[config.mk]
export PLATFORM = ihp-sg13g2
export DESIGN_NAME = regfile_debug_port
export DESIGN_NICKNAME = d
export VERILOG_FILES = /design/src/rtl/rf_dbg_pkg.sv /design/src/rtl/regfile_debug_port.sv
export SDC_FILE = /design/constraint.sdc
export NUM_CORES = 1
export LEC_CHECK = 0
export BUFFER_PORTS_ARGS = -buffer_cell sg13g2_buf_2
export CORE_ASPECT_RATIO = 1.5
export CORE_MARGIN = 30
export CORE_UTILIZATION = 45
export CTS_CLUSTER_DIAMETER = 200
export DETAILED_ROUTE_END_ITERATION = 8
export PLACE_DENSITY = 0.78
export REMOVE_ABC_BUFFERS = 1
export SETUP_SLACK_MARGIN = 0.5
export SLEW_MARGIN = 20
export SYNTH_ARGS = -nofsm -noshare
export SYNTH_HDL_FRONTEND = slang
export SYNTH_SLANG_ARGS = --single-unit
[constraint.sdc]
create_clock -name clk -period 1.1 [get_ports clk]
set_clock_uncertainty 0.05 [all_clocks]
set_input_delay 0 -clock clk [delete_from_list [all_inputs] [get_ports clk]]
set_output_delay 0 -clock clk [all_outputs]
set_load 0.02 [all_outputs]
[src/rtl/rf_dbg_pkg.sv]
// Shared definitions for the register-file debug port, its register file and the core's RF port mux.
package rf_dbg_pkg;
    localparam int DEF_NUM_REGS = 32;
    localparam int DEF_ADDR_W   = 5;
    localparam int DEF_DATA_W   = 32;

    localparam logic CMD_DUMP = 1'b0;
    localparam logic CMD_FILL = 1'b1;

    typedef enum logic [2:0] {
        ST_IDLE,
        ST_D_ADDR,
        ST_D_WAIT,
        ST_D_OUT,
        ST_F_IN,
        ST_F_WR,
        ST_DONE
    } state_e;
endpackage

[src/rtl/regfile_debug_port.sv]
// Debug master for the register file: dumps every register as a valid/ready stream, or fills
// registers from an input stream, raising busy so the core stays off the RF ports meanwhile.
module regfile_debug_port
    import rf_dbg_pkg::*;
#(
    parameter int NUM_REGS = DEF_NUM_REGS,
    parameter int ADDR_W   = DEF_ADDR_W,
    parameter int DATA_W   = DEF_DATA_W,
    parameter bit SKIP_X0  = 1'b1
) (
    input  logic              clk,
    input  logic              rst,
    input  logic              cmd_valid,
    input  logic              cmd_op,
    output logic              cmd_ready,
    output logic              busy,
    output logic              done,
    output logic              out_valid,
    input  logic              out_ready,
    output logic [ADDR_W-1:0] out_idx,
    output logic [DATA_W-1:0] out_data,
    output logic              out_last,
    input  logic              in_valid,
    output logic              in_ready,
    input  logic [DATA_W-1:0] in_data,
    output logic [ADDR_W-1:0] rf_rr,
    input  logic [DATA_W-1:0] rf_rd,
    output logic              rf_we,
    output logic [ADDR_W-1:0] rf_wr,
    output logic [DATA_W-1:0] rf_wd
);
    localparam logic [ADDR_W-1:0] LAST_IDX   = ADDR_W'(NUM_REGS - 1);
    localparam logic [ADDR_W-1:0] FILL_START = ADDR_W'(SKIP_X0 ? 1 : 0);

    state_e            state_q, state_d;
    logic [ADDR_W-1:0] idx_q, idx_d;
    logic [DATA_W-1:0] out_data_q, out_data_d;
    logic [ADDR_W-1:0] rf_wr_q, rf_wr_d;
    logic [DATA_W-1:0] rf_wd_q, rf_wd_d;
    logic              at_last;
    logic              in_dump;

    assign at_last = (idx_q == LAST_IDX);
    assign in_dump = (state_q == ST_D_ADDR) || (state_q == ST_D_WAIT) || (state_q == ST_D_OUT);

    always_ff @(posedge clk) begin
        if (rst) begin
            state_q    <= ST_IDLE;
            idx_q      <= '0;
            out_data_q <= '0;
            rf_wr_q    <= '0;
            rf_wd_q    <= '0;
        end else begin
            state_q    <= state_d;
            idx_q      <= idx_d;
            out_data_q <= out_data_d;
            rf_wr_q    <= rf_wr_d;
            rf_wd_q    <= rf_wd_d;
        end
    end

    always_comb begin
        state_d    = state_q;
        idx_d      = idx_q;
        out_data_d = out_data_q;
        rf_wr_d    = rf_wr_q;
        rf_wd_d    = rf_wd_q;
        case (state_q)
            ST_IDLE: begin
                if (cmd_valid) begin
                    if (cmd_op == CMD_FILL) begin
                        idx_d   = FILL_START;
                        state_d = ST_F_IN;
                    end else begin
                        idx_d   = '0;
                        state_d = ST_D_ADDR;
                    end
                end
            end
            ST_D_ADDR: state_d = ST_D_WAIT;
            ST_D_WAIT: begin
                // Read data is valid here because rf_rr has been held at idx since D_ADDR.
                out_data_d = rf_rd;
                state_d    = ST_D_OUT;
            end
            ST_D_OUT: begin
                if (out_ready) begin
                    if (at_last) begin
                        state_d = ST_DONE;
                    end else begin
                        idx_d   = idx_q + 1'b1;
                        state_d = ST_D_ADDR;
                    end
                end
            end
            ST_F_IN: begin
                if (in_valid) begin
                    rf_wr_d = idx_q;
                    rf_wd_d = in_data;
                    state_d = ST_F_WR;
                end
            end
            ST_F_WR: begin
                if (at_last) begin
                    state_d = ST_DONE;
                end else begin
                    idx_d   = idx_q + 1'b1;
                    state_d = ST_F_IN;
                end
            end
            ST_DONE: state_d = ST_IDLE;
            default: state_d = ST_IDLE;
        endcase
    end

    assign cmd_ready = (state_q == ST_IDLE);
    assign busy      = (state_q != ST_IDLE);
    assign done      = (state_q == ST_DONE);
    assign out_valid = (state_q == ST_D_OUT);
    assign out_idx   = out_valid ? idx_q : '0;
    assign out_data  = out_data_q;
    assign out_last  = out_valid && at_last;
    assign in_ready  = (state_q == ST_F_IN);
    assign rf_rr     = in_dump ? idx_q : '0;
    // Write address/data are registered one cycle ahead so they are stable for the whole rf_we pulse.
    assign rf_we     = (state_q == ST_F_WR);
    assign rf_wr     = rf_wr_q;
    assign rf_wd     = rf_wd_q;
endmodule

==> results of run 1 <==
==> placed cells by master (no fill, tap or decap), drive strengths merged <==
cell           n
xor2           1
a21o           1
o21ai          6
mux2           2
nor2          11
nor2b          3
tiehi         77
nor4           4
or2            1
dlygate4sd3   68
buf          336
or3            2
and2           9
a221oi         2
inv           11
nand2b         3
nand3b         2
and4           1
and3           1
dfrbpq        77
nand3          3
a21oi         75
nor3           8
nand2        145
==> flip-flops by register name, indices dropped and copies added, names as in the netlist <==
| name | flops |
|---|---|
| rf_wd | 32 |
| state_q | 3 |
| out_data | 32 |
| rf_wr | 5 |
| idx_q | 5 |
==> metal layers <==
metal | up-vias | part of all wire (%) | routed length [µm]
Metal5 | - | 0.064 | 24
Metal4 | 4 | 17 | 6310
Metal3 | 593 | 33 | 12400
Metal2 | 2791 | 50 | 19000
Metal1 | 2195 | - | -
==> cell type report <==
type / count / area share (%)
repair buffers: 387 / 40.6
flip-flops and latches: 77 / 27.6
multi-input cells: 280 / 22.1
clock buffers: 17 / 5.29
tie cells: 77 / 3.95
inverters: 8 / 0.346
clock inverters: 3 / 0.115
==> synthesized netlist by cell type (all sizes together) <==
master and instances:
and3 1, mux2 2, dfrbpq 77, or3 2, nor2b 3, o21ai 6, or2 1, a221oi 2
xor2 1, nand2b 3, inv 8, nor2 11, nand3 3, nor4 4, buf 27, a21oi 75
and4 1, tiehi 1, and2 9, a21o 1, nand2 145, nand3b 2, nor3 8, dlygate4sd2 1
==> worst paths after layout <==
kind,end,depth (start not counted),startpoint,slack [ns]
setup / recovery,idx_q[3],7,state_q[1],-0.26
hold / removal,state_q[2],5,in_valid,0.04
setup reg to reg,idx_q[3],7,state_q[1],-0.26
hold reg to reg,out_data[9],2,out_data[9],0.28
==> timing repair <==
| item | in CTS | in global routing |
|---|---|---|
| endpoints found under the setup margin | 163 | 163 |
| hold endpoints to repair | 74 | 0 |
| setup buffers | 67 | 34 |
| pin swaps | 68 | 68 |
| hold buffers | 68 | 0 |
| gates resized for setup | 285 | 148 |
==> logic make-up (layout without fill, tap and decap cells) <==
| family | after synthesis | in the layout | share of synthesized area [%] |
|---|---|---|---|
| buffers and inverters | 36 | 415 | 6.90 |
| other | 1 | 77 | 0.110 |
| DFF | 77 | 77 | 57.4 |
| AOI/OAI and AO/OA | 84 | 84 | 11.8 |
| muxes | 2 | 2 | 0.552 |
| and+or+nand+nor | 193 | 193 | 23.1 |
| xor gates and xnor gates | 1 | 1 | 0.221 |
==> power breakdown <==
group | internal [mW] | switching [mW] | total [mW]
Combinational | 1.72 | 1.47 | 3.19
Clock | 2.18 | 1.08 | 3.27
Sequential | 4.17 | 0.178 | 4.35
==> worst reg2reg max path, stage delays in order, from the launching register on <==
cell and delay [ns]:
dfrbpq_2 0.20, buf_2 0.11, nor3_2 0.14, and2_1 0.13, or3_2 0.13, buf_8 0.09
nand3_1 0.09, a221oi_1 0.24
==> metrics by stage <==
stage	TNS (ns)	setup WS, ns	hold slack, ns	power, mW	area, µm²
2_1_floorplan	-18.61	-0.445	0.00272	4.85	6720
3_3_place_gp	0	0.00791	0.118	5.46	8650
3_5_place_dp	-0.413	-0.0579	0.123	5.51	8660
4_1_cts	-0.0815	-0.0243	-0.0195	9.65	13000
5_1_grt	-9.23	-0.290	0.0208	11.0	14200
6_report	-7.46	-0.264	0.0388	10.8	14200
==> run_results.csv, run 1 <==
group,metric,value,unit
detailed_routing,viasPerCell,6.58,
grt,grt_max_degree,17,
finish,stdcell_count,849,
placed_design,dp_hpwl,14400,µm
die,core,14500,µm²
yosys,ys_ff_latch,77,
placed_design,gp_congestion,0.583,
grt,grtUsagemetal3,13.6,%
critical_path,crit_fanout,5,
finish,seqCellArea,3900,µm²
min_path,hold_class,"input pin to flop",
yosys,yosys_warnings,1,
sta,slew_headroom,87.9,%
sta,fin_ws,-0.264,ns
die,die_h,208,µm
yosys,synthDominantCellAreaShare,57.4,%
finish,nFillCells,131,
detailed_routing,route.detailed.drc,0,
die,die_width,159,µm
sta,final_hold_viol_count,0,
outcome,status,"finished, violations left",
sta,rsz0062_at_grt,"yes",
critical_path,critPathMaxStageDelay,0.24,ns
sta,slew_viol_final,0,
sta,worst_slew_pin_slew,0.304,ns
finish,postLayoutCoreUtil,97.6,%
cts,cts_tree,"done",
cts,clk_latency,0.30,ns
grt,grtUsagemetal2,34.8,%
finish,num_antenna_cells,0,
cts,clk_pin_slew,0.03,ns
die,n_tap_cell,0,
yosys,avgSynthCellArea,16.7,µm²
grt,grt_use_metal4,1.20,%
critical_path,crit_type,"flop to flop",
critical_path,required,1.17,ns
die,ios,156,
finish,finalNetCount,918,
yosys,yosysTopAreaCell,"dfrbpq_1",
grt,gr-total-overflow,0,
finish,multiInputGateArea,3130,µm²
cts,cts.sinks,77,
detailed_routing,drtIter0Drc,793,
sta,drv_fanout,1,
power,p_leak,267,nW
outcome,violations,"max-fanout violations, negative setup slack",
detailed_routing,num_vias,5583,
critical_path,cp-start-kind,"flop",
die,initial_core_util,45.3,%
detailed_routing,ant_nets,0,
critical_path,slowest_stage,"a221oi_1",
cts,cts_buffers,17,
yosys,seq_area_frac_synth,57.4,%
sta,finalCriticalPeriod,1.36,ns
critical_path,setup.worst_path.end_class,"flop",
yosys,synth_area_leaders,"dfrbpq_1 (57%), nand2_1 (16%), a21oi_1 (10%), buf_16 (2.1%), buf_8 (1.4%)",
critical_path,path_cells,"buf_2 > nor3_2 > and2_1 > or3_2 > buf_8 > nand3_1 > a221oi_1",
sta,finalCritPeriodShare,124,%
sta,fmax,733,MHz
power,powerDensity,763,nW/µm²
placed_design,place_inst,660,
power,peakVddDrop,0.0103,V
cts,root_buffer,"buf_8",
grt,grt_pass1_vias,4599,
die,die-area,33000,µm²
cts,clock_path_buffers,2,
cts,htree_levels,4,
detailed_routing,drt_wl_total,37700,µm
grt,grt_use_total,11.6,%
critical_path,critPathTopFamily,"simple AND/OR/NAND/NOR gates",
grt,grt_pass1_wl,40700,µm
finish,drive_above_1_share,57.6,%
run,drv_cap,0,
critical_path,cp.buffers_inverters,2,
yosys,syn_area,6580,µm²
placed_design,place.port_buffers,155,
die,placementRows,39,
grt,antenna_found_initial,0,
grt,grt-busiest-layer,"Metal2",
detailed_routing,first_pass_iters,5,
yosys,synth_cell_types,30,
sta,finalSetupViolations,70,
finish,syn_to_final_growth,115,%
critical_path,worstPathArrival,1.43,ns
detailed_routing,wl_per_cell,44.4,µm
yosys,synthCells,394,
Power figures use the tool's default switching activity.
==> run 2, diff against run 1 <==
--- a/config.mk
+++ b/config.mk
@@ -11,7 +11,7 @@
 export CORE_UTILIZATION = 45
 export CTS_CLUSTER_DIAMETER = 200
 export DETAILED_ROUTE_END_ITERATION = 8
-export PLACE_DENSITY = 0.78
+export PLACE_DENSITY_LB_ADDON = 0.12
 export REMOVE_ABC_BUFFERS = 1
 export SETUP_SLACK_MARGIN = 0.5
 export SLEW_MARGIN = 20
==> run 2 against run 1 <==
  * The run still ends with max-fanout violations, negative setup slack unresolved
  * Total power fell by 2.0%
  * First-iteration DRC count fell by 5.0%
  * Register-to-register slack barely moved
  * Critical path type unchanged
  * Largest cell class unchanged
  * Largest power group unchanged
==> run_results.csv, run 2 (synthesis results as in run 1) <==
group,metric,value,unit
outcome,status,"finished, violations left",
outcome,violations,"max-fanout violations, negative setup slack",
finish,num_antenna_cells,0,
placed_design,dp_slack,-0.0586,ns
die,die-area,33000,µm²
detailed_routing,ant_nets,0,
sta,fin_ws,-0.258,ns
power,power,10.6,mW
die,die_width,159,µm
detailed_routing,drtIter0Drc,753,
cts,htree_levels,4,
cts,clk_pin_slew,0.03,ns
detailed_routing,first_pass_iters,4,
critical_path,required,1.17,ns
finish,drive_above_1_share,53.3,%
sta,final_hold_viol_count,0,
critical_path,rrSetupSlack,-0.26,ns
power,powerDensity,753,nW/µm²
grt,grt_pass1_wl,38900,µm
grt,antenna_found_initial,0,
placed_design,gp_congestion,0.582,
min_path,hold_class,"input pin to flop",
placed_design,dp_hpwl,14200,µm
sta,rsz0062_at_grt,"yes",
detailed_routing,viasPerCell,6.35,
cts,cts_hold_buf,68,
sta,finalSetupViolations,77,
finish,nFillCells,158,
detailed_routing,route.detailed.drc,0,
finish,stdcell_area,14100,µm²
finish,layout_common_cells,"buf_1 (107), buf_8 (106), buf_2 (94)",
die,die_h,208,µm
critical_path,worstPathArrival,1.43,ns
detailed_routing,wl_metal3,12900,µm
sta,worst_slew_pin_slew,0.266,ns
sta,fin_hold_ws,0.0425,ns
power,peakVddDrop,0.0141,V
sta,slew_viol_final,0,
grt,grt_max_degree,17,
die,initial_core_util,45.3,%
finish,finalNetCount,921,
finish,syn_to_final_growth,114,%
sta,finalCriticalPeriod,1.36,ns
grt,grt_use_total,10.9,%
placed_design,place.port_buffers,155,
critical_path,path_cells,"buf_1 > nor2_1 > and2_2 > buf_8 > buf_2 > nand2_1 > a21oi_1",
detailed_routing,wl_per_cell,39.8,µm
detailed_routing,num_vias,5412,
cts,cts.sinks,77,
cts,cts_tree,"done",
power,p_leak,263,nW
critical_path,critPathMaxStageDelay,0.21,ns
die,ios,156,
sta,slew_headroom,89.4,%
detailed_routing,dr_wl_metal4,3980,µm
critical_path,cp-start-kind,"flop",
sta,finalCritPeriodShare,123,%
detailed_routing,drt_wl_total,33900,µm
cts,root_buffer,"buf_8",
critical_path,crit_type,"flop to flop",
finish,layout_commonest_cell,"buf_1",
cts,cts_buffers,17,
sta,fmax,736,MHz
critical_path,crit_fanout,7,
grt,grt_pass1_vias,4746,
detailed_routing,drt-metal2-wl,17000,µm
cts,clk_latency,0.29,ns
die,placementRows,39,
placed_design,place_area,8730,µm²
sta,drv_fanout,1,
detailed_routing,highest_layer,"Metal5",
grt,gr-total-overflow,0,
critical_path,setup.worst_path.end_class,"flop",
die,core,14500,µm²
sta,fin_setup_tns,-4.90,ns
run,drv_cap,0,
cts,clock_path_buffers,2,
die,n_tap_cell,0,
critical_path,slowest_stage,"dfrbpq_2",
==> run 2: cell types whose count changed in the layout (fill, tap and decap cells not counted), sizes merged <==
cell,change
buf,+3
==> run 2: timing repair <==
action                     in CTS  in global routing
pin swaps                      82                 57
setup endpoints to repair     163                163
resized for setup             306                 82
setup buffers                  71                 33
hold endpoints to repair       70                  1
==> run 2: worst paths after layout <==
kind | end | depth (start not counted) | from
worst max-delay path | out_data[27] | 7 | state_q[2]
worst min-delay path | state_q[2] | 5 | in_valid
worst max register to register | out_data[27] | 7 | state_q[2]
worst min register to register | out_data[13] | 2 | out_data[13]
==> run 2: power breakdown <==
| group | internal [mW] | switching (mW) |
|---|---|---|
| sequential | 4.17 | 0.173 |
| clock | 2.18 | 1.07 |
| combinational | 1.66 | 1.34 |
==> run 2: area by class of cell <==
type | instances | area [µm²] | share of cell area (%)
multi-input combinational | 280 | 2980 | 21.1
sequential | 77 | 3900 | 27.7
inverter | 8 | 56.2 | 0.399
tie | 77 | 559 | 3.97
clock inverter | 3 | 16.3 | 0.116
clock buffer | 17 | 749 | 5.32
timing repair buffer | 390 | 5820 | 41.3
==> run 2: worst max-delay path: cells and delay by family (launching register included) <==
family / cells / cell delay, ns
AND/OR/NAND/NOR: 3 / 0.43
buffers and inverters: 3 / 0.29
flip-flops: 1 / 0.21
AO/OA/AOI/OAI: 1 / 0.20
==> run 2: layer usage <==
metal   vias to the layer above  global-route usage [%]
Metal5                        -                       0
Metal4                       11                   0.641
Metal3                      522                    15.1
Metal2                     2688                    29.8
Metal1                     2191                       -
==> run 2: metrics by stage <==
| stage | cells | utilization [%] |
|---|---|---|
| CTS | 819 | 91.8 |
| finish | 852 | 97.1 |
| global route | 852 | 97.1 |
| global placement | 660 | 60.2 |
| floorplan | 442 | - |
| detailed placement | 660 | 60.2 |
==> run 3, diff against run 2 <==
--- a/config.mk
+++ b/config.mk
@@ -6,11 +6,11 @@
 export NUM_CORES = 1
 export LEC_CHECK = 0
 export BUFFER_PORTS_ARGS = -buffer_cell sg13g2_buf_2
-export CORE_ASPECT_RATIO = 1.5
 export CORE_MARGIN = 30
 export CORE_UTILIZATION = 45
 export CTS_CLUSTER_DIAMETER = 200
 export DETAILED_ROUTE_END_ITERATION = 8
+export GPL_TIMING_DRIVEN = 1
 export PLACE_DENSITY_LB_ADDON = 0.12
 export REMOVE_ABC_BUFFERS = 1
 export SETUP_SLACK_MARGIN = 0.5
==> run 3 against run 2 <==
  * The flow now stops in global routing (5_1_grt)
  * Synthesized area unchanged
  * Synthesized cell count unchanged
==> run_results.csv, run 3 <==
group,metric,value,unit
outcome,status,"did not finish",
outcome,outcome.stop_stage,"global routing (5_1_grt)",
outcome,first-error,"[ERROR DPL-0038] Utilization greater than 100%, impossible to legalize",
yosys,synth.area.mux_share,0.552,%
yosys,synthCells,394,
yosys,synth_simple_gate_area_share,23.1,%
placed_design,place.port_buffers,155,
yosys,synth_cell_types,30,
sta,worst-ep-kind,"register input",
yosys,seq_area_frac_synth,57.4,%
cts,cts_buffers,17,
yosys,yosysMostFrequentCell,"nand2_1",
cts,htree_levels,4,
die,die_width,181,µm
cts,clock_path_buffers,2,
placed_design,gp_congestion,0.581,
yosys,synth_comb_area_leader,"simple AND/OR/NAND/NOR gates",
yosys,yosysTopAreaCell,"dfrbpq_1",
yosys,avgSynthCellArea,16.7,µm²
die,placementRows,31,
yosys,syn_area,6580,µm²
placed_design,dp_slack,-0.0809,ns
cts,cts.sinks,77,
yosys,yosys_warnings,1,
yosys,synthDominantCellAreaShare,57.4,%
yosys,ys_ff_latch,77,
die,die_h,181,µm
sta,worstEndpointGrtRepair,"idx_q[0]$_SDFFE_PP0P_/D",
die,ios,156,
grt,grt_max_degree,17,
yosys,synth_compound_gate_area_share,11.8,%
die,initial_core_util,46.6,%
yosys,synth_common_cells,"nand2_1 (145), dfrbpq_1 (77), a21oi_1 (75)",
yosys,synth_area_leaders,"dfrbpq_1 (57%), nand2_1 (16%), a21oi_1 (10%), buf_16 (2.1%), buf_8 (1.4%)",
yosys,synthXorXnorAreaFrac,0.221,%
placed_design,dp_hpwl,14500,µm
cts,root_buffer,"buf_4",
yosys,ys.flop_type,"dfrbpq_1",
-- run 3: cell counts after synthesis --
Identical to the previous run, type by type.
-- run 3: metrics by stage --
stage               utilization, %  std cells  hold slack [ns]  area [µm²]
CTS                           92.1        831          -0.0757       13000
detailed placement            62.0        663            0.124        8750
global placement              62.0        663            0.116        8750
floorplan                        -        442          0.00272        6720
-- run 3: what timing repair did --
item,CTS
pin swaps,79
gates resized for setup,299
endpoints found under the setup margin,163
endpoints found under the hold margin,71
setup buffers,78
gates cloned,0
hold buffers,70
-- run 3: cells by family after synthesis --
kind of cell    Yosys count
compound gates           84
xor+xnor                  1
buf+inv                  36
flops                    77
mux                       2
other cells               1
simple gates            193
==> run 4, diff against run 3 <==
--- a/config.mk
+++ b/config.mk
@@ -7,13 +7,11 @@
 export LEC_CHECK = 0
 export BUFFER_PORTS_ARGS = -buffer_cell sg13g2_buf_2
 export CORE_MARGIN = 30
-export CORE_UTILIZATION = 45
-export CTS_CLUSTER_DIAMETER = 200
+export CORE_UTILIZATION = 40
 export DETAILED_ROUTE_END_ITERATION = 8
 export GPL_TIMING_DRIVEN = 1
-export PLACE_DENSITY_LB_ADDON = 0.12
+export PLACE_DENSITY_LB_ADDON = 0.15
 export REMOVE_ABC_BUFFERS = 1
-export SETUP_SLACK_MARGIN = 0.5
 export SLEW_MARGIN = 20
 export SYNTH_ARGS = -nofsm -noshare
 export SYNTH_HDL_FRONTEND = slang
==> constraint.sdc (replaced) <==
create_clock -name clk -period 1.4 [get_ports clk]
set_clock_uncertainty 0.05 [all_clocks]
set_input_delay 0 -clock clk [delete_from_list [all_inputs] [get_ports clk]]
set_output_delay 0 -clock clk [all_outputs]
set_load 0.02 [all_outputs]
==> run 4 against run 3 <==
  * The flow now finishes, with violations (max-fanout violations)
==> run_results.csv, run 4 (synthesis results as in run 1) <==
group,metric,value,unit
detailed_routing,first_pass_iters,4,
sta,slew_viol_final,0,
critical_path,rr_startpoint,"state_q[2]",
critical_path,setup.worst_path.end_class,"primary output",
die,die_h,188,µm
die,die-area,35400,µm²
detailed_routing,drt_wl_total,17600,µm
critical_path,r2r-end,"idx_q[0]",
grt,grt_use_total,6.63,%
cts,cts_tree,"done",
detailed_routing,num_vias,3528,
min_path,hold_class,"input pin to flop",
power,power,5.80,mW
detailed_routing,ant_nets,0,
sta,finalCriticalPeriod,1.31,ns
placed_design,dp_hpwl,14000,µm
cts,clk_pin_slew,0.03,ns
finish,layout_commonest_cell,"buf_2",
sta,fmax,764,MHz
cts,cts_buffers,17,
finish,layout_common_cells,"buf_2 (161), nand2_1 (145), dfrbpq_1 (77), tiehi (77), a21oi_1 (75)",
detailed_routing,drtIter0Drc,120,
grt,grt_max_degree,17,
cts,clk_latency,0.32,ns
critical_path,crit_fanout,8,
finish,syn_to_final_growth,52.1,%
cts,htree_levels,4,
critical_path,r2r_cells,6,
die,core,15900,µm²
finish,nFillCells,842,
power,peakVddDrop,0.0168,V
sta,final_hold_viol_count,0,
sta,worst_slew_pin_slew,0.239,ns
detailed_routing,route.detailed.drc,0,
die,ios,156,
grt,antenna_found_initial,0,
grt,gr-total-overflow,0,
outcome,violations,"max-fanout violations",
power,p_leak,436,nW
die,die_width,188,µm
finish,finalNetCount,800,
finish,drive_above_1_share,24.8,%
sta,slew_headroom,90.5,%
critical_path,required,1.35,ns
cts,root_buffer,"buf_4",
finish,num_antenna_cells,0,
die,n_tap_cell,0,
grt,grt_pass1_vias,3766,
cts,clock_path_buffers,2,
sta,rsz0062_at_grt,"no",
cts,cts.sinks,77,
outcome,status,"finished, violations left",
critical_path,cp-start-kind,"flop",
detailed_routing,wl_per_cell,24.1,µm
run,drv_cap,0,
placed_design,gp_congestion,0.568,
critical_path,rrSetupSlack,0.16,ns
sta,finalSetupViolations,0,
sta,finalCritPeriodShare,93.5,%
critical_path,worstSetupEndpoint,"out_idx[4]",
min_path,worstHoldStart,"cmd_valid",
critical_path,worstPathArrival,1.26,ns
placed_design,place.port_buffers,155,
detailed_routing,viasPerCell,4.83,
grt,grt_pass1_wl,26500,µm
finish,stdcell_count,731,
placed_design,place_inst,641,
critical_path,crit_type,"flop to primary output",
power,powerDensity,580,nW/µm²
die,initial_core_util,41.3,%
sta,drv_fanout,1,
critical_path,startpoint,"state_q[0]",
die,placementRows,33,
-- run 4: report_power, final --
group	switching [mW]	internal (mW)
Sequential	0.0648	3.23
Combinational	0.595	0.460
Clock	0.581	0.866
Total	1.24	4.56
-- run 4: worst min path at each step --
stage	to	slack, ns	cells past startpoint
2_1_floorplan	out_data[0]	0.003	1
3_3_place_gp	rf_wd[10]	0.12	3
3_5_place_dp	out_data[15]	0.12	3
4_1_cts	idx_q[4]	0.15	3
5_1_grt	out_data[25]	0.14	4
6_report	idx_q[4]	0.16	3
-- run 4: area by class of cell --
cell class                      instances  area [µm²]  area share (%)
Multi-Input combinational cell        280        2340            23.4
Tie cell                               77         559            5.59
Inverter                                8        43.5           0.435
Sequential cell                        77        3770            37.7
Clock buffer                           17         392            3.92
Clock inverter                          3        16.3           0.163
Timing Repair Buffer                  269        2880            28.8
-- run 4: metrics by stage --
step | area [µm²] | hold slack, ns | utilization (%) | setup slack, ns | setup TNS, ns
after floorplan | 6720 | 0.00272 | - | -0.145 | -5.36
after global placement | 8450 | 0.119 | 53.1 | 0.225 | 0
after detailed placement | 8450 | 0.124 | 53.1 | 0.160 | 0
after CTS | 9990 | 0.151 | 62.7 | 0.0342 | 0
after global routing | 10000 | 0.144 | 62.8 | 0.00407 | 0
final | 10000 | 0.155 | 62.8 | 0.0908 | 0
-- run 4: worst max-delay path, cell delays in order, from the launching register on --
cell and delay, ns:
dfrbpq_1 0.20, buf_4 0.12, buf_1 0.10, nand3b_1 0.14
buf_2 0.13, buf_1 0.08, nor2_1 0.06, buf_2 0.11
-- run 4: timing repair --
| action | CTS | global route |
|---|---|---|
| setup endpoints to repair | 2 | 2 |
| cloned | 0 | 0 |
| endpoints found under the hold margin | 71 | 0 |
| gates resized for setup | 1 | 3 |
| hold buffers | 69 | 0 |
| setup buffers | 0 | 1 |
-- run 4: metal layers --
layer / up-vias / global-route usage, % / wire, µm / share of wire, %
Metal5: - / 0 / 0 / 0
Metal4: 0 / 0 / 209 / 1.2
Metal3: 34 / 10.2 / 7440 / 42
Metal2: 1546 / 17.1 / 9980 / 57
Metal1: 1948 / - / - / -
